### config.mk
export PLATFORM = ihp-sg13g2
export DESIGN_NAME = io_register_responder
export DESIGN_NICKNAME = d
export VERILOG_FILES = /design/src/rtl/io_register_pkg.sv /design/src/rtl/io_rx_fifo.sv /design/src/rtl/io_register_responder.sv
export SDC_FILE = /design/constraint.sdc
export NUM_CORES = 1
export LEC_CHECK = 0
export BUFFER_PORTS_ARGS = -buffer_cell sg13g2_buf_2
export CAP_MARGIN = 15
export CORE_UTILIZATION = 40
export DETAILED_ROUTE_END_ITERATION = 7
export HOLD_SLACK_MARGIN = 0.02
export PLACE_DENSITY = 0.59
export SYNTH_ARGS = -nofsm -noshare
export SYNTH_HDL_FRONTEND = slang
export SYNTH_SLANG_ARGS = --single-unit
### constraint.sdc
create_clock -name clk -period 3.89 [get_ports clk]
set_input_delay 0.778 -clock clk [delete_from_list [all_inputs] [get_ports clk]]
set_output_delay 0.778 -clock clk [all_outputs]
set_load 0.01 [all_outputs]
### src/rtl/io_register_pkg.sv
// Shared register-bus constants for the board I/O responder: register indices,
// STATUS bit positions and bus widths.
package io_register_pkg;

  localparam int unsigned INDEX_W = 7;
  localparam int unsigned DATA_W  = 16;

  localparam logic [INDEX_W-1:0] REG_LED     = 7'h00;
  localparam logic [INDEX_W-1:0] REG_SWITCH  = 7'h01;
  localparam logic [INDEX_W-1:0] REG_TICK    = 7'h02;
  localparam logic [INDEX_W-1:0] REG_RX_DATA = 7'h03;
  localparam logic [INDEX_W-1:0] REG_STATUS  = 7'h04;

  localparam int unsigned STATUS_EMPTY_BIT = 0;
  localparam int unsigned STATUS_FULL_BIT  = 1;
  localparam int unsigned STATUS_OVF_BIT   = 2;

endpackage

### src/rtl/io_rx_fifo.sv
// Synchronous FIFO with occupancy count. Pushing while full is accepted only
// when a pop happens in the same cycle; popping an empty FIFO does nothing.
module io_rx_fifo #(
  parameter int unsigned DEPTH = 16,
  parameter int unsigned WIDTH = 8
) (
  input  logic                     clk,
  input  logic                     reset,
  input  logic                     push,
  input  logic [WIDTH-1:0]         push_data,
  input  logic                     pop,
  output logic [WIDTH-1:0]         pop_data,
  output logic                     empty,
  output logic                     full,
  output logic [$clog2(DEPTH):0]   count
);

  localparam int unsigned AW = $clog2(DEPTH);
  localparam logic [AW:0] FULL_CNT = (AW + 1)'(DEPTH);

  logic [WIDTH-1:0] mem_q [DEPTH];
  logic [AW-1:0]    wr_ptr_q, rd_ptr_q;
  logic [AW:0]      count_q;
  logic             do_push, do_pop;

  assign empty   = (count_q == '0);
  assign full    = (count_q == FULL_CNT);
  assign do_pop  = pop && !empty;
  assign do_push = push && (!full || do_pop);

  always_ff @(posedge clk) begin
    if (reset) begin
      wr_ptr_q <= '0;
      rd_ptr_q <= '0;
      count_q  <= '0;
    end else begin
      if (do_push) wr_ptr_q <= wr_ptr_q + AW'(1);
      if (do_pop)  rd_ptr_q <= rd_ptr_q + AW'(1);
      if (do_push && !do_pop)      count_q <= count_q + (AW + 1)'(1);
      else if (do_pop && !do_push) count_q <= count_q - (AW + 1)'(1);
    end
  end

  // Storage needs no reset; occupancy is tracked by the pointers and count.
  always_ff @(posedge clk) begin
    if (!reset && do_push) mem_q[wr_ptr_q] <= push_data;
  end

  assign pop_data = mem_q[rd_ptr_q];
  assign count    = count_q;

endmodule

### src/rtl/io_register_responder.sv
// Read/write responder on the core register bus: LEDs, synchronized switches,
// tick timer and RX byte FIFO. Define RX_OVERFLOW_STICKY_EN for the STATUS overflow flag.
module io_register_responder
  import io_register_pkg::*;
#(
  parameter int unsigned FIFO_DEPTH = 16,
  parameter int unsigned TICK_DIV   = 50000
) (
  input  logic               clk,
  input  logic               reset,
  input  logic [INDEX_W-1:0] register_index,
  input  logic               register_read,
  input  logic               register_write,
  input  logic [DATA_W-1:0]  register_write_value,
  output logic [DATA_W-1:0]  register_read_value,
  output logic [7:0]         led_out,
  input  logic [7:0]         switches_in,
  input  logic               rx_valid,
  input  logic [7:0]         rx_data
);

  localparam int unsigned PRESC_W = (TICK_DIV > 1) ? $clog2(TICK_DIV) : 1;
  localparam logic [PRESC_W-1:0] PRESC_MAX = PRESC_W'(TICK_DIV - 1);
  localparam int unsigned CNT_W = $clog2(FIFO_DEPTH) + 1;

  logic [7:0]         led_q, led_d;
  logic [7:0]         sw_meta_q, sw_sync_q;
  logic [DATA_W-1:0]  tick_q, tick_d;
  logic [PRESC_W-1:0] presc_q, presc_d;
  logic [DATA_W-1:0]  rdata_q, rdata_d, rd_mux, status;

  logic             wr_led, wr_tick, rd_rx;
  logic             fifo_push, fifo_pop, fifo_empty, fifo_full, ovf_flag;
  logic [7:0]       fifo_head;
  logic [CNT_W-1:0] fifo_count;

  assign wr_led  = register_write && (register_index == REG_LED);
  assign wr_tick = register_write && (register_index == REG_TICK);
  assign rd_rx   = register_read && (register_index == REG_RX_DATA);

  assign fifo_pop  = rd_rx && !fifo_empty;
  assign fifo_push = rx_valid && (!fifo_full || fifo_pop);

  io_rx_fifo #(
    .DEPTH (FIFO_DEPTH),
    .WIDTH (8)
  ) u_rx_fifo (
    .clk       (clk),
    .reset     (reset),
    .push      (fifo_push),
    .push_data (rx_data),
    .pop       (fifo_pop),
    .pop_data  (fifo_head),
    .empty     (fifo_empty),
    .full      (fifo_full),
    .count     (fifo_count)
  );

`ifdef RX_OVERFLOW_STICKY_EN
  logic ovf_q, ovf_d, wr_status, rx_drop;

  assign wr_status = register_write && (register_index == REG_STATUS);
  assign rx_drop   = rx_valid && !fifo_push;

  // A drop in the same cycle as a clear leaves the flag set.
  always_comb begin
    ovf_d = ovf_q;
    if (wr_status && register_write_value[STATUS_OVF_BIT]) ovf_d = 1'b0;
    if (rx_drop) ovf_d = 1'b1;
  end

  always_ff @(posedge clk) begin
    if (reset) ovf_q <= 1'b0;
    else       ovf_q <= ovf_d;
  end

  assign ovf_flag = ovf_q;
`else
  assign ovf_flag = 1'b0;
`endif

  always_comb begin
    tick_d  = tick_q;
    presc_d = presc_q;
    if (wr_tick) begin
      tick_d  = register_write_value;
      presc_d = '0;
    end else if (presc_q == PRESC_MAX) begin
      tick_d  = tick_q + 16'd1;
      presc_d = '0;
    end else begin
      presc_d = presc_q + PRESC_W'(1);
    end
  end

  assign led_d = wr_led ? register_write_value[7:0] : led_q;

  always_comb begin
    status                   = '0;
    status[STATUS_EMPTY_BIT] = fifo_empty;
    status[STATUS_FULL_BIT]  = fifo_full;
    status[STATUS_OVF_BIT]   = ovf_flag;
    status[15:8]             = 8'(fifo_count);
  end

  // Mux reads current state, so a same-cycle write is seen on the next read.
  always_comb begin
    rd_mux = '0;
    case (register_index)
      REG_LED:     rd_mux = {8'h00, led_q};
      REG_SWITCH:  rd_mux = {8'h00, sw_sync_q};
      REG_TICK:    rd_mux = tick_q;
      REG_RX_DATA: rd_mux = fifo_empty ? 16'h0000 : {8'h00, fifo_head};
      REG_STATUS:  rd_mux = status;
      default:     rd_mux = '0;
    endcase
  end

  assign rdata_d = register_read ? rd_mux : rdata_q;

  always_ff @(posedge clk) begin
    if (reset) begin
      led_q     <= '0;
      sw_meta_q <= '0;
      sw_sync_q <= '0;
      tick_q    <= '0;
      presc_q   <= '0;
      rdata_q   <= '0;
    end else begin
      led_q     <= led_d;
      sw_meta_q <= switches_in;
      sw_sync_q <= sw_meta_q;
      tick_q    <= tick_d;
      presc_q   <= presc_d;
      rdata_q   <= rdata_d;
    end
  end

  assign register_read_value = rdata_q;
  assign led_out             = led_q;

endmodule

### ihp-sg13g2_excerpts/config.mk
# Excerpt of ihp-sg13g2/config.mk
# A value set with ?= is a default, which the design's own settings replace.
export DONT_USE_CELLS += \
sg13g2_lgcp_1 \
sg13g2_sighold \
sg13g2_slgcp_1 \
sg13g2_dfrbp_2
export CORE_MARGIN ?= 17.5
export PLACE_DENSITY ?= 0.65
export MIN_ROUTING_LAYER    ?= Metal2
export MAX_ROUTING_LAYER    ?= Metal5
### ihp-sg13g2_excerpts/tech.lef
# Excerpt of ihp-sg13g2/lef/sg13g2_tech.lef
LAYER Metal2
  TYPE ROUTING ;
  DIRECTION VERTICAL ;
  PITCH 0.48 ;
  WIDTH 0.20 ;
END Metal2
LAYER Metal3
  TYPE ROUTING ;
  DIRECTION HORIZONTAL ;
  PITCH 0.42 ;
  WIDTH 0.20 ;
END Metal3
LAYER Metal4
  TYPE ROUTING ;
  DIRECTION VERTICAL ;
  PITCH 0.48 ;
  WIDTH 0.20 ;
END Metal4
LAYER Metal5
  TYPE ROUTING ;
  DIRECTION HORIZONTAL ;
  PITCH 0.42 ;
  WIDTH 0.20 ;
END Metal5
# Excerpt of ihp-sg13g2/lef/sg13g2_stdcell.lef
SITE CoreSite
  CLASS CORE ;
  SIZE 0.48 BY 3.78 ;
END CoreSite
### ihp-sg13g2_excerpts/setRC.tcl
# Excerpt of ihp-sg13g2/setRC.tcl
# kohm/um and pF/um, for estimates until the routed wires are extracted.
set_layer_rc -layer Metal2 -resistance 2.53519E-03 -capacitance 1.69121E-04
set_layer_rc -layer Metal3 -resistance 1.54329E-03 -capacitance 1.82832E-04
set_layer_rc -layer Metal4 -resistance 6.31424E-04 -capacitance 1.66454E-04
set_layer_rc -layer Metal5 -resistance 6.84051E-04 -capacitance 8.57431E-05
set_wire_rc -signal -resistance 2.07259E-03 -capacitance 1.73072E-04
set_wire_rc -clock -resistance 2.48603E-03 -capacitance 1.44812E-04
### ihp-sg13g2_excerpts/cells.lib
/* Parts of the Liberty data used for synthesis and timing (excerpt, values as in the source).
   Cells: for some kinds of gate, the type with the most instances after synthesis of run 1. It also
   covers part of the worst setup path after layout of run 1. Some of that path's arcs have their
   delay table, with only the index points near the path's slews and loads. Of an arc's conditions,
   only those that set its delay on the path are kept. Other cells, attributes and tables are
   omitted. */
/* ihp-sg13g2/lib/sg13g2_stdcell_typ_1p20V_25C.lib */
library (sg13g2_stdcell_typ_1p20V_25C) {
  delay_model : table_lookup;
  capacitive_load_unit (1,pf);
  leakage_power_unit : "1pW";
  time_unit : "1ns";
  voltage_unit : "1V";
  nom_temperature : 25;
  nom_voltage : 1.2;
  operating_conditions (sg13g2_stdcell_typ_1p20V_25C) {
    process : 1;
    temperature : 25;
    voltage : 1.2;
  }
  lu_table_template (TIMING_DELAY_7x7ds1) {
    variable_1 : input_net_transition;
    variable_2 : total_output_net_capacitance;
  }
  cell (sg13g2_and4_1) {
    area : 14.5152;
    pin (X) {
      direction : "output";
      function : "(A*B*C*D)";
      max_capacitance : 0.3;
      timing () {
        related_pin : "C";
        timing_sense : positive_unate;
        timing_type : combinational;
        cell_rise (TIMING_DELAY_7x7ds1) {
          index_1 ("0.0966, 0.174, 0.3294");
          index_2 ("0.001, 0.0234");
          values ( \
            "0.163985, 0.247489", \
            "0.185561, 0.270213", \
            "0.219531, 0.307341" \
          );
        }
      }
    }
    pin (A) {
      direction : "input";
      capacitance : 0.00236977;
      rise_capacitance : 0.0023564;
      fall_capacitance : 0.00238314;
    }
    pin (B) {
      direction : "input";
      capacitance : 0.00249579;
      rise_capacitance : 0.00253026;
      fall_capacitance : 0.00246131;
    }
    pin (C) {
      direction : "input";
      capacitance : 0.00249119;
      rise_capacitance : 0.00253497;
      fall_capacitance : 0.00244741;
    }
    pin (D) {
      direction : "input";
      capacitance : 0.00249915;
      rise_capacitance : 0.00255237;
      fall_capacitance : 0.00244592;
    }
  }
  cell (sg13g2_buf_1) {
    area : 7.2576;
    cell_leakage_power : 110.317;
    pin (X) {
      direction : "output";
      function : "A";
      max_capacitance : 0.3;
      timing () {
        related_pin : "A";
        timing_sense : positive_unate;
        timing_type : combinational;
        cell_rise (TIMING_DELAY_7x7ds1) {
          index_1 ("0.0186, 0.0966, 0.174");
          index_2 ("0.0234, 0.039, 0.0648");
          values ( \
            "0.115315, 0.158891, 0.230819", \
            "0.149228, 0.192875, 0.26469", \
            "0.170779, 0.214343, 0.286279" \
          );
        }
      }
    }
    pin (A) {
      direction : "input";
      capacitance : 0.00226339;
      rise_capacitance : 0.00229273;
      fall_capacitance : 0.00223405;
    }
  }
  cell (sg13g2_dfrbpq_1) {
    area : 48.9888;
    cell_leakage_power : 510.516;
    pin (Q) {
      direction : "output";
      function : "IQ";
      max_capacitance : 0.3;
    }
    pin (CLK) {
      direction : "input";
      capacitance : 0.00276968;
      rise_capacitance : 0.00296935;
      fall_capacitance : 0.00253673;
    }
    pin (D) {
      direction : "input";
      capacitance : 0.00141962;
      rise_capacitance : 0.00140953;
      fall_capacitance : 0.00142972;
    }
    pin (RESET_B) {
      direction : "input";
      capacitance : 0.00508666;
      rise_capacitance : 0.00509659;
      fall_capacitance : 0.00507838;
    }
    ff (IQ,IQN) {
      clear : "RESET_B'";
      clocked_on : "CLK";
      next_state : "D";
    }
  }
  cell (sg13g2_mux2_1) {
    area : 18.144;
    cell_leakage_power : 246.339;
    pin (X) {
      direction : "output";
      function : "(!S*A0)+(S*A1)";
      max_capacitance : 0.3;
      timing () {
        related_pin : "S";
        timing_sense : positive_unate;
        timing_type : combinational;
        when : "(!A0 * A1)";
        cell_fall (TIMING_DELAY_7x7ds1) {
          index_1 ("0.3294, 0.6408, 1.263");
          index_2 ("0.001, 0.0234");
          values ( \
            "0.194421, 0.265247", \
            "0.242293, 0.319649", \
            "0.305747, 0.394415" \
          );
        }
      }
    }
    pin (A0) {
      direction : "input";
      capacitance : 0.00278055;
      rise_capacitance : 0.00282301;
      fall_capacitance : 0.00273808;
    }
    pin (A1) {
      direction : "input";
      capacitance : 0.00288461;
      rise_capacitance : 0.0029269;
      fall_capacitance : 0.00284232;
    }
    pin (S) {
      direction : "input";
      capacitance : 0.00505031;
      rise_capacitance : 0.00509659;
      fall_capacitance : 0.00500403;
    }
  }
  cell (sg13g2_nand3_1) {
    area : 9.072;
    cell_leakage_power : 87.1848;
    pin (Y) {
      direction : "output";
      function : "!(A*B*C)";
      max_capacitance : 0.3;
      timing () {
        related_pin : "B";
        timing_sense : negative_unate;
        timing_type : combinational;
        cell_fall (TIMING_DELAY_7x7ds1) {
          index_1 ("0.174, 0.3294");
          index_2 ("0.039, 0.0648");
          values ( \
            "0.349713, 0.504202", \
            "0.411013, 0.569884" \
          );
        }
      }
    }
    pin (A) {
      direction : "input";
      capacitance : 0.00287977;
      rise_capacitance : 0.00291574;
      fall_capacitance : 0.0028438;
    }
    pin (B) {
      direction : "input";
      capacitance : 0.00300949;
      rise_capacitance : 0.00311491;
      fall_capacitance : 0.00290407;
    }
    pin (C) {
      direction : "input";
      capacitance : 0.00297917;
      rise_capacitance : 0.00310025;
      fall_capacitance : 0.00285809;
    }
  }
  cell (sg13g2_nor4_2) {
    area : 21.7728;
    pin (Y) {
      direction : "output";
      function : "!(A+B+C+D)";
      max_capacitance : 0.6;
      timing () {
        related_pin : "A";
        timing_sense : negative_unate;
        timing_type : combinational;
        cell_rise (TIMING_DELAY_7x7ds1) {
          index_1 ("0.0186, 0.0966");
          index_2 ("0.001, 0.0468");
          values ( \
            "0.111204, 0.386114", \
            "0.13666, 0.41212" \
          );
        }
      }
    }
    pin (A) {
      direction : "input";
      capacitance : 0.00575888;
      rise_capacitance : 0.00569235;
      fall_capacitance : 0.0058254;
    }
    pin (B) {
      direction : "input";
      capacitance : 0.00571716;
      rise_capacitance : 0.00569981;
      fall_capacitance : 0.0057345;
    }
    pin (C) {
      direction : "input";
      capacitance : 0.00567206;
      rise_capacitance : 0.00570015;
      fall_capacitance : 0.00564397;
    }
    pin (D) {
      direction : "input";
      capacitance : 0.00553397;
      rise_capacitance : 0.00571868;
      fall_capacitance : 0.00534926;
    }
  }
  cell (sg13g2_or2_1) {
    area : 9.072;
    pin (X) {
      direction : "output";
      function : "(A+B)";
      max_capacitance : 0.3;
      timing () {
        related_pin : "B";
        timing_sense : positive_unate;
        timing_type : combinational;
        cell_rise (TIMING_DELAY_7x7ds1) {
          index_1 ("0.0186, 0.0966, 0.174, 0.3294");
          index_2 ("0.001, 0.0234");
          values ( \
            "0.0521907, 0.117816", \
            "0.0863646, 0.152687", \
            "0.107793, 0.174958", \
            "0.137422, 0.208057" \
          );
        }
      }
    }
    pin (A) {
      direction : "input";
      capacitance : 0.00246875;
      rise_capacitance : 0.0024593;
      fall_capacitance : 0.00247819;
    }
    pin (B) {
      direction : "input";
      capacitance : 0.00229712;
      rise_capacitance : 0.00234896;
      fall_capacitance : 0.00224527;
    }
  }
}
[Use of the excerpt's cells after synthesis of run 1]
Instances and area
  dfrbpq_1: count 217, total area 10630.6 um2
  mux2_1: count 146, total area 2649.0 um2
  nand3_1: count 47, total area 426.4 um2
  buf_1: count 47, total area 341.1 um2
  and4_1: count 9, total area 130.6 um2
  nor4_2: count 7, total area 152.4 um2
  or2_1: count 2, total area 18.1 um2
  types not in the excerpt (27): count 447, total area 5272.3 um2
  all cells: count 922, total area 19620.5 um2

[Cell delays on the worst setup path of the routed design of run 1]
With extracted wires. A load is pins plus wire; the timer also models wire resistance, so a delay can differ from the table's value at that load.
Launch
  path kind: input -> register
  input arrival: 0.7780 ns
Arc by arc
  buf_2: arc A->X, edges fall->fall, input wire delay 0.0000 ns, slew at the input 0.0001 ns, load 0.0107 pF, cell delay 0.0653 ns, arrival at the output 0.8434 ns
  nor4_2: arc A->Y, edges fall->rise, input wire delay 0.0001 ns, slew at the input 0.0282 ns, load 0.0222 pF, cell delay 0.2414 ns, arrival at the output 1.0849 ns
  and4_1: arc C->X, edges rise->rise, input wire delay 0.0007 ns, slew at the input 0.2362 ns, load 0.0202 pF, cell delay 0.2728 ns, arrival at the output 1.3583 ns
  or2_1: arc B->X, edges rise->rise, input wire delay 0.0002 ns, slew at the input 0.1073 ns, load 0.0136 pF, cell delay 0.1267 ns, arrival at the output 1.4852 ns
  buf_1: arc A->X, edges rise->rise, input wire delay 0.0001 ns, slew at the input 0.0647 ns, load 0.0293 pF, cell delay 0.1518 ns, arrival at the output 1.6371 ns
  buf_1: arc A->X, edges rise->rise, input wire delay 0.0002 ns, slew at the input 0.1253 ns, load 0.0463 pF, cell delay 0.2202 ns, arrival at the output 1.8575 ns
  nand3_1: arc B->Y, edges rise->fall, input wire delay 0.0010 ns, slew at the input 0.1936 ns, load 0.0604 pF, cell delay 0.4852 ns, arrival at the output 2.3437 ns
  mux2_1: arc S->X, edges fall->fall, input wire delay 0.0004 ns, slew at the input 0.5583 ns, load 0.0045 pF, cell delay 0.2414 ns, arrival at the output 2.5855 ns
At the end point
  data arrival time: 2.5855 ns
  data required time: 4.0702 ns
  slack: 1.4847 ns

==> results of run 1 <==
==> metrics by stage <==
step | hold WS, ns | utilization (%) | power (mW) | cells | instance area, sq um
floorplan | 0.2464 | - | 3.435 | 1138 | 21190
global placement | 0.2498 | 44.08 | 3.529 | 1182 | 21340
detailed placement | 0.2498 | 44.08 | 3.532 | 1182 | 21340
CTS | 0.2574 | 47.05 | 5.350 | 1217 | 22780
global route | 0.2697 | 47.05 | 5.462 | 1217 | 22780
finish | 0.2588 | 47.05 | 5.326 | 1217 | 22780
==> synth_stat cells, types with 11 or more instances <==
cell type,n
mux2_1,146
nand3_1,47
buf_1,47
mux4_1,30
dfrbpq_1,217
and3_1,11
buf_2,26
inv_1,17
nor2_1,44
nor2b_1,33
nand2b_1,19
o21ai_1,38
a21oi_1,42
nor3_1,33
xnor2_1,13
and2_1,23
buf_4,11
nand2_1,30
==> path summary, 6_finish.rpt <==
check	start	end	slack [ns]	depth (start not counted)
worst max-delay path	register_index[6]	u_rx_fifo.mem_q[4][5]	1.48	8
worst min-delay path	sw_meta_q[7]	sw_sync_q[7]	0.26	1
worst max register to register	flip-flop	register_read_value[0]	1.87	8
worst min register to register	sw_meta_q[7]	sw_sync_q[7]	0.26	1
==> sequential cells by signal (all words and copies together) (netlist names), named ones only <==
| register | cells |
|---|---|
| u_rx_fifo.rd_ptr_q | 4 |
| u_rx_fifo.wr_ptr_q | 4 |
| u_rx_fifo.mem_q | 128 |
| presc_q | 16 |
| tick_q | 16 |
| sw_meta_q | 8 |
| led_out | 8 |
| u_rx_fifo.count | 5 |
| register_read_value | 16 |
| sw_sync_q | 8 |
==> cell type report <==
cell class	count	area, sq um
sequential	217	10630
multi-input combinational	593	7918
fill	2729	25630
clock inverter	1	5.443
tie	217	1575
timing repair buffer	138	1123
inverter	17	92.53
clock buffer	34	1433
==> critical path: stages <==
cell     delay, ns
buf_2         0.07
nor4_2        0.24
and4_1        0.27
or2_1         0.13
buf_1         0.15
buf_1         0.22
nand3_1       0.49
mux2_1        0.24
==> cells by family after synthesis <==
| family | count (synthesis) | synth area share, % |
|---|---|---|
| other | 1 | 0.03699 |
| flip-flops | 217 | 54.18 |
| multiplexers | 176 | 19.33 |
| XOR/XNOR | 23 | 1.702 |
| AO/OA/AOI/OAI | 102 | 5.121 |
| AND/OR/NAND/NOR | 292 | 14.20 |
| buffers and inverters | 111 | 5.428 |
==> report_power, final <==
group / internal [mW] / switching (mW)
combinational: 0.138 / 0.134
clock: 1.17 / 0.647
sequential: 3.18 / 0.0514
==> routing by layer <==
metal	vias up	track usage, %	part of all wire (%)
Metal1	3851	-	-
Metal2	3186	17.08	52
Metal3	89	11.99	46
Metal4	2	0	1.8
Metal5	-	0	0.0028
==> flow_summary.ini, run 1 <==
[outcome]
status = completed

[placed_design]
port_buffers = 67
place_hpwl_mm = 27.48
gp_congestion = 0.4605
pre_cts_slack_ns = 1.212

[clock_tree]
numCtsBuffers = 33
clock_path_buffers = 3
cts_resized = 0
path_clk_slew_ns = 0.03
cts-root-buf = buf_8
ctsHoldBuffers = 0
post-cts-setup-buffers = 0
htreeDepth = 2
insertion_delay_ns = 0.31
cts.sinks = 217
cts_tree = done

[synthesis]
ys_warn_count = 1
synth_top_cells_by_area = dfrbpq_1 (54%), mux2_1 (14%), mux4_1 (5.8%), nand3_1 (2.2%), a21oi_1 (1.9%)
synthFlopType = dfrbpq_1
synth_cells = 922
syn_area_sq_um = 19620
syn_area_per_cell_sq_um = 21.28
synth_top_cell_by_area = dfrbpq_1
ys_seq_elements = 217
seq_area_frac_synth_pct = 54.18
netlist-cell-type-count = 34
yosys.area.top_type_share_pct = 54.18

[drt]
wl_metal3_mm = 16.53
routed_wirelength_mm = 35.70
dr_wl_metal4_um = 629
metal2Wirelength_mm = 18.54
routed_via_density = 5.857
avgRoutedWirePerCell_um = 29.33
dr_total_vias = 7128
initialDrtViolationCount = 338
drc = 0
drt-pass1-iter-count = 4
postRouteAntennaNets = 0

[timing]
finalWorstSetupSlack_ns = 1.485
period_needed_ns = 2.405
rsz0062_at_grt = false
setup_viol = 0
drv_fanout = 0
worst_slew_pin_slew_ns = 0.7145
fmaxAchievable_ghz = 0.4157
min_period_over_period_pct = 61.83
slew_headroom_pct = 71.51
totalNegativeSetupSlack_ns = 0
maxSlewViolCount = 0
fin_worst_skew_ns = 0.007671
hold_violations = 0

[setup_path]
worstPathArrival_ns = 2.59
crit_type = input port to flip-flop
endpoint_kind = flip-flop
start_kind = input port
critPathRequiredTime_ns = 4.07
worst-path-max-fanout = 8

[power_and_ir_drop]
p_leak_nw = 1727
powerDensity_nw_per_um2 = 233.8
peakVddDrop_mv = 5.279

[die]
initial_core_util_pct = 40.53
die_height_um = 256.5
tapCellCount = 0
die_w_um = 256.5
core_region_area_sq_um = 48410
rows = 58
io_pins = 68
die-area_sq_um = 65780

[cells_and_area]
final_net_count = 1261
final_cell_mix = dfrbpq_1 (217), tiehi (217), mux2_1 (146), buf_1 (71), buf_2 (67)
area_growth_syn_to_layout_pct = 16.09
drive_gt1_share_pct = 9.039
diodes = 0

[global_route]
grt_overflow = 0
antenna_found_initial = 0
grt_pass1_wl_mm = 53.92
grt_start_max_net_pins = 9
grt_pass1_vias = 7477
grt_usage_pct = 7.153

[run]
maxCapViolations = 0

[min_path]
hold_class = flip-flop to flip-flop
(Power assumes the default switching activity.)
==> inputs of run 2 (changes only) <==
- ABC_AREA: unset -> 1
- PLACE_DENSITY: 0.59 -> 0.61
- clock period: 3.89 -> 2.15 ns (I/O delays scaled with it)
==> flow_summary.ini, run 2 <==
[setup_path]
reg2reg_to = u_rx_fifo.mem_q[11][2]
crit_top_cell = nor2_2
slowest_stage = o21ai_1
r2r_cells = 14
rrSetupSlack_ns = 0.33
crit_type = flip-flop to flip-flop
crit_start = u_rx_fifo.count[0]
start_kind = flip-flop
worstPathCellList = nor2_1 > nand4_1 > nand2_1 > nor3_2 > o21ai_1 > nor2_2 > inv_2 > nor2_2 > inv_2 > nor2_2 > nand2_2 > buf_1 > nand2_1 > o21ai_1
slowest_delay_ns = 0.31
worst-path-max-fanout = 8
worstPathArrival_ns = 1.98
regToRegStartpoint = u_rx_fifo.count[0]
critPathRequiredTime_ns = 2.31
endpoint_kind = flip-flop

[drt]
initialDrtViolationCount = 389
avgRoutedWirePerCell_um = 23.49
routed_via_density = 5.468
routed_wirelength_mm = 36.88
drt-pass1-iter-count = 5
dr_total_vias = 8584
postRouteAntennaNets = 0
drc = 0

[synthesis]
seq_area_frac_synth_pct = 55.91
yosys.area.top_type_share_pct = 55.91
ys_seq_elements = 217
synth_top_cells_by_count = o21ai_1 (246), dfrbpq_1 (217), nand2_1 (174), inv_1 (128), a21oi_1 (111)
netlist-cell-type-count = 28
ys_warn_count = 1
synthFlopType = dfrbpq_1
synth_cells = 1202
syn_area_sq_um = 19010
syn_area_per_cell_sq_um = 15.82
synth_top_cell_by_area = dfrbpq_1
synth_most_common_cell = o21ai_1
synth_top_cells_by_area = dfrbpq_1 (56%), o21ai_1 (12%), nand2_1 (6.6%), a21oi_1 (5.3%), inv_1 (3.7%)

[die]
die-area_sq_um = 64020
die_w_um = 253.0
rows = 57
die_height_um = 253.0
core_region_area_sq_um = 46850
io_pins = 68
initial_core_util_pct = 40.58
tapCellCount = 0

[global_route]
grt_usage_pct = 7.445
grt_pass1_wl_mm = 57.18
antenna_found_initial = 0
grt_pass1_vias = 8784
grt_overflow = 0
grt_start_max_net_pins = 9

[clock_tree]
cts_resized = 0
cts_tree = done
cts.sinks = 217
post-cts-setup-buffers = 0
insertion_delay_ns = 0.31
path_clk_slew_ns = 0.03
numCtsBuffers = 33
ctsHoldBuffers = 0
htreeDepth = 2
clock_path_buffers = 3
cts-root-buf = buf_8

[timing]
maxSlewViolCount = 0
slew_headroom_pct = 85.25
rsz0062_at_grt = false
setup_viol = 0
fmaxAchievable_ghz = 0.5503
period_needed_ns = 1.817
hold_violations = 0
worst_slew_pin_slew_ns = 0.3698
min_period_over_period_pct = 84.53
drv_fanout = 0
totalNegativeSetupSlack_ns = 0
fin_worst_skew_ns = 0.009931

[cells_and_area]
final_common_cell = o21ai_1
largest_register_ff_count = 128
top_register = u_rx_fifo.mem_q
final_net_count = 1614
diodes = 0
drive_gt1_share_pct = 9.936
final_cell_mix = o21ai_1 (246), dfrbpq_1 (217), tiehi (217), nand2_1 (174), inv_1 (129)
final_util_pct = 48.86
area_growth_syn_to_layout_pct = 20.40

[run]
maxCapViolations = 0

[placed_design]
gp_congestion = 0.4915
port_buffers = 67
place_hpwl_mm = 28.28

[min_path]
min-delay-start = sw_meta_q[4]
hold_class = flip-flop to flip-flop
whs_path_depth = 1
hold-path-endpoint = sw_sync_q[4]

[power_and_ir_drop]
finalPower_mw = 9.740
peakVddDrop_mv = 10.91
p_leak_nw = 1598
powerDensity_nw_per_um2 = 425.5

[outcome]
status = completed
==> run 2: changes by cell type after synthesis, sizes merged, moves of 21 or more <==
cell and change:
mux2 -143, inv +115, nand2 +165, nand3 +21, o21ai +208, a21oi +69
and2 -21, buf -26, mux4 -30
==> run 2: cell families after synthesis <==
kind of cell,count (synthesis),share of synthesized area (%)
and+or+nand+nor,398,17.75
buffers and inverters,200,7.062
xor gates and xnor gates,10,0.7634
muxes,3,0.2863
other,1,0.03817
DFF,217,55.91
AOI/OAI and AO/OA,373,18.19
==> run 2: worst max-delay path, delay by kind of cell (launching register included) <==
kind / cells / cell delay, ns
flops: 1 / 0.23
simple gates: 9 / 0.76
buf+inv: 3 / 0.30
compound gates: 2 / 0.37
==> run 2: power by group <==
group	internal, mW	total [mW]	switching [mW]
Clock	2.12	3.29	1.17
Sequential	5.82	5.92	0.0917
Combinational	0.199	0.535	0.337
==> run 2: routing by layer <==
metal / wire length [um] / share of wire, % / GRT usage [%]
Metal5: 3 / 0.0081 / 0
Metal4: 444 / 1.2 / 0.02701
Metal3: 16980 / 46 / 12.63
Metal2: 19460 / 53 / 17.60
==> run 2: final cells by class <==
type | count | area [sq um]
Clock buffer | 34 | 1433
Fill cell | 2773 | 23960
Timing Repair Buffer | 185 | 1490
Multi-Input combinational cell | 784 | 7033
Tie cell | 217 | 1575
Sequential cell | 217 | 10630
Inverter | 132 | 725.8
Clock inverter | 1 | 5.443
==> run 2: how the worst max path moves through the flow <==
stage                             end  slack (ns)  cells past startpoint
6_report       u_rx_fifo.mem_q[11][2]        0.33                     14
3_5_place_dp   u_rx_fifo.mem_q[11][2]        0.11                     15
2_1_floorplan   u_rx_fifo.mem_q[7][0]        0.37                     14
5_1_grt                    tick_q[15]        0.18                     11
3_3_place_gp   u_rx_fifo.mem_q[11][2]        0.15                     15
4_1_cts                   presc_q[12]        0.35                     10
==> run 2: stage by stage <==
step	cells	area [sq um]	hold WS [ns]	setup slack [ns]
after global routing	1570	22890	0.2535	0.1804
after CTS	1570	22890	0.2556	0.3483
final	1570	22890	0.2555	0.3327
after floorplan	1418	20580	0.2464	0.3651
after detailed placement	1535	21450	0.2492	0.1111
after global placement	1535	21450	0.2481	0.1499
==> inputs of run 3 (changes only) <==
- clock period: 2.15 -> 1.5 ns (I/O delays scaled with it)
==> flow_summary.ini, run 3 (synthesis results as in run 2) <==
[clock_tree]
clock_path_buffers = 3
cts.sinks = 217
htreeDepth = 2
numCtsBuffers = 33
ctsHoldBuffers = 0
cts-root-buf = buf_8
insertion_delay_ns = 0.31
path_clk_slew_ns = 0.03
cts_tree = done

[drt]
drc = 0
postRouteAntennaNets = 0
routed_via_density = 5.379
initialDrtViolationCount = 361
drt-pass1-iter-count = 4
wl_metal3_mm = 17.51
routed_wirelength_mm = 38.52
dr_wl_metal4_mm = 1.118
metal2Wirelength_mm = 19.88
dr_total_vias = 8993
avgRoutedWirePerCell_um = 23.04

[setup_path]
worstPathArrival_ns = 1.70
start_kind = flip-flop
crit_type = flip-flop to flip-flop
reg2reg_to = u_rx_fifo.count[4]
regToRegStartpoint = u_rx_fifo.count[0]
worst-path-max-fanout = 4
r2r_cells = 14
endpoint_kind = flip-flop
rrSetupSlack_ns = -0.01
critPathRequiredTime_ns = 1.69

[power_and_ir_drop]
peakVddDrop_mv = 10.58
p_seq_share_pct = 60.4
p_leak_nw = 1527
p_sw_share_pct = 16.48
powerDensity_nw_per_um2 = 578.7
p_sw_mw = 2.314
internal-power_mw = 11.73
clkPwrFrac_pct = 33.6
p_comb_share_pct = 6.0

[timing]
fmaxAchievable_ghz = 0.6615
finalWorstSetupSlack_ns = -0.01174
min_period_over_period_pct = 100.8
hold_violations = 0
slew_headroom_pct = 86.55
worst_slew_pin_slew_ns = 0.3372
totalNegativeSetupSlack_ns = -0.01187
drv_fanout = 0
fin_worst_skew_ns = 0.008658
maxSlewViolCount = 0
setup_viol = 2
rsz0062_at_grt = true
period_needed_ns = 1.512

[min_path]
whs_path_depth = 2
hold_class = input port to flip-flop
hold-path-endpoint = sw_meta_q[2]
min-delay-start = switches_in[2]

[placed_design]
place_hpwl_mm = 29.92
gp_congestion = 0.4966
port_buffers = 67

[die]
initial_core_util_pct = 40.58
die-area_sq_um = 64020
die_height_um = 253.0
tapCellCount = 0
die_w_um = 253.0
core_region_area_sq_um = 46850
io_pins = 68
rows = 57

[cells_and_area]
largest_register_ff_count = 128
final_cell_mix = o21ai_1 (246), tiehi (217), dfrbpq_1 (215), nand2_1 (170), buf_1 (138)
area_growth_syn_to_layout_pct = 27.60
final_util_pct = 51.78
diodes = 0
final_common_cell = o21ai_1
drive_gt1_share_pct = 14.83
top_register = u_rx_fifo.mem_q
final_net_count = 1716

[run]
maxCapViolations = 0

[outcome]
status = complete, but fails checks
failed_checks = negative setup slack

[global_route]
grt_pass1_wl_mm = 59.21
grt_usage_pct = 7.772
grt_overflow = 0
antenna_found_initial = 0
grt_start_max_net_pins = 9
grt_pass1_vias = 9113
-- run 3: changes by cell type in the layout (fill, tap and decap cells not counted), sizes merged --
cell	before	now
buf	219	321
-- run 3: critical path: stages (launching register included) --
cell	delay, ns
dfrbpq_2	0.18
nor2_2	0.07
nand4_1	0.19
nand2_2	0.10
nor3_2	0.05
buf_2	0.10
nor3_2	0.15
buf_2	0.13
a21oi_1	0.06
nor2_1	0.07
inv_1	0.04
a21oi_1	0.09
nand3_1	0.08
nand2_1	0.05
nor2_1	0.03
-- run 3: cell type report --
type	count	area (sq um)
sequential	217	10630
clock buffer	34	1433
multi-input combinational	784	7103
timing repair buffer	287	2763
fill	2747	22590
tie	217	1575
inverter	132	745.7
clock inverter	1	5.443
-- run 3: worst max-delay path by stage --
stage	from	to	slack (ns)	cells past startpoint
2_1_floorplan	register_index[5]	u_rx_fifo.mem_q[7][0]	-0.15	14
3_5_place_dp	register_index[5]	u_rx_fifo.mem_q[11][3]	-0.26	15
5_1_grt	u_rx_fifo.count[0]	u_rx_fifo.count[4]	-0.13	14
6_report	u_rx_fifo.count[0]	u_rx_fifo.count[4]	-0.01	14
3_3_place_gp	register_index[5]	u_rx_fifo.mem_q[3][0]	-0.21	16
4_1_cts	u_rx_fifo.count[2]	u_rx_fifo.mem_q[15][1]	0.01	17
-- run 3: per-stage QoR --
stage	setup WS (ns)	area, sq um	total power, mW	instances	hold WS (ns)
after floorplan	-0.1471	20580	9.034	1418	0.2464
after global placement	-0.2138	22530	9.332	1622	0.2475
after detailed placement	-0.2557	22530	9.356	1622	0.2480
after CTS	0.01003	24080	14.08	1666	0.1230
after global routing	-0.1277	24260	14.45	1672	0.1121
final	-0.01174	24260	14.04	1672	0.1483
-- run 3: per-layer routing --
metal | track usage, % | part of all wire [%] | up-vias
Metal3 | 12.99 | 45 | 140
Metal2 | 18.48 | 52 | 3953
Metal1 | - | - | 4898
Metal5 | 0 | 0.0026 | -
Metal4 | 0.1756 | 2.9 | 2
-- run 3: what timing repair did --
action	CTS	global route
cloned	0	0
pin swaps	4	12
setup endpoints to repair	25	145
endpoints found under the hold margin	0	0
resized for setup	5	32
setup buffers	9	8
-- run 3: power by group through the flow --
stage                     Sequential [mW]  Combinational [mW]  Clock [mW]
after floorplan                      8.51               0.529           0
after global placement               8.54               0.796           0
after detailed placement             8.54               0.813           0
after CTS                            8.48               0.833        4.77
after global routing                 8.50               0.965        4.99
final                                8.48               0.849        4.71
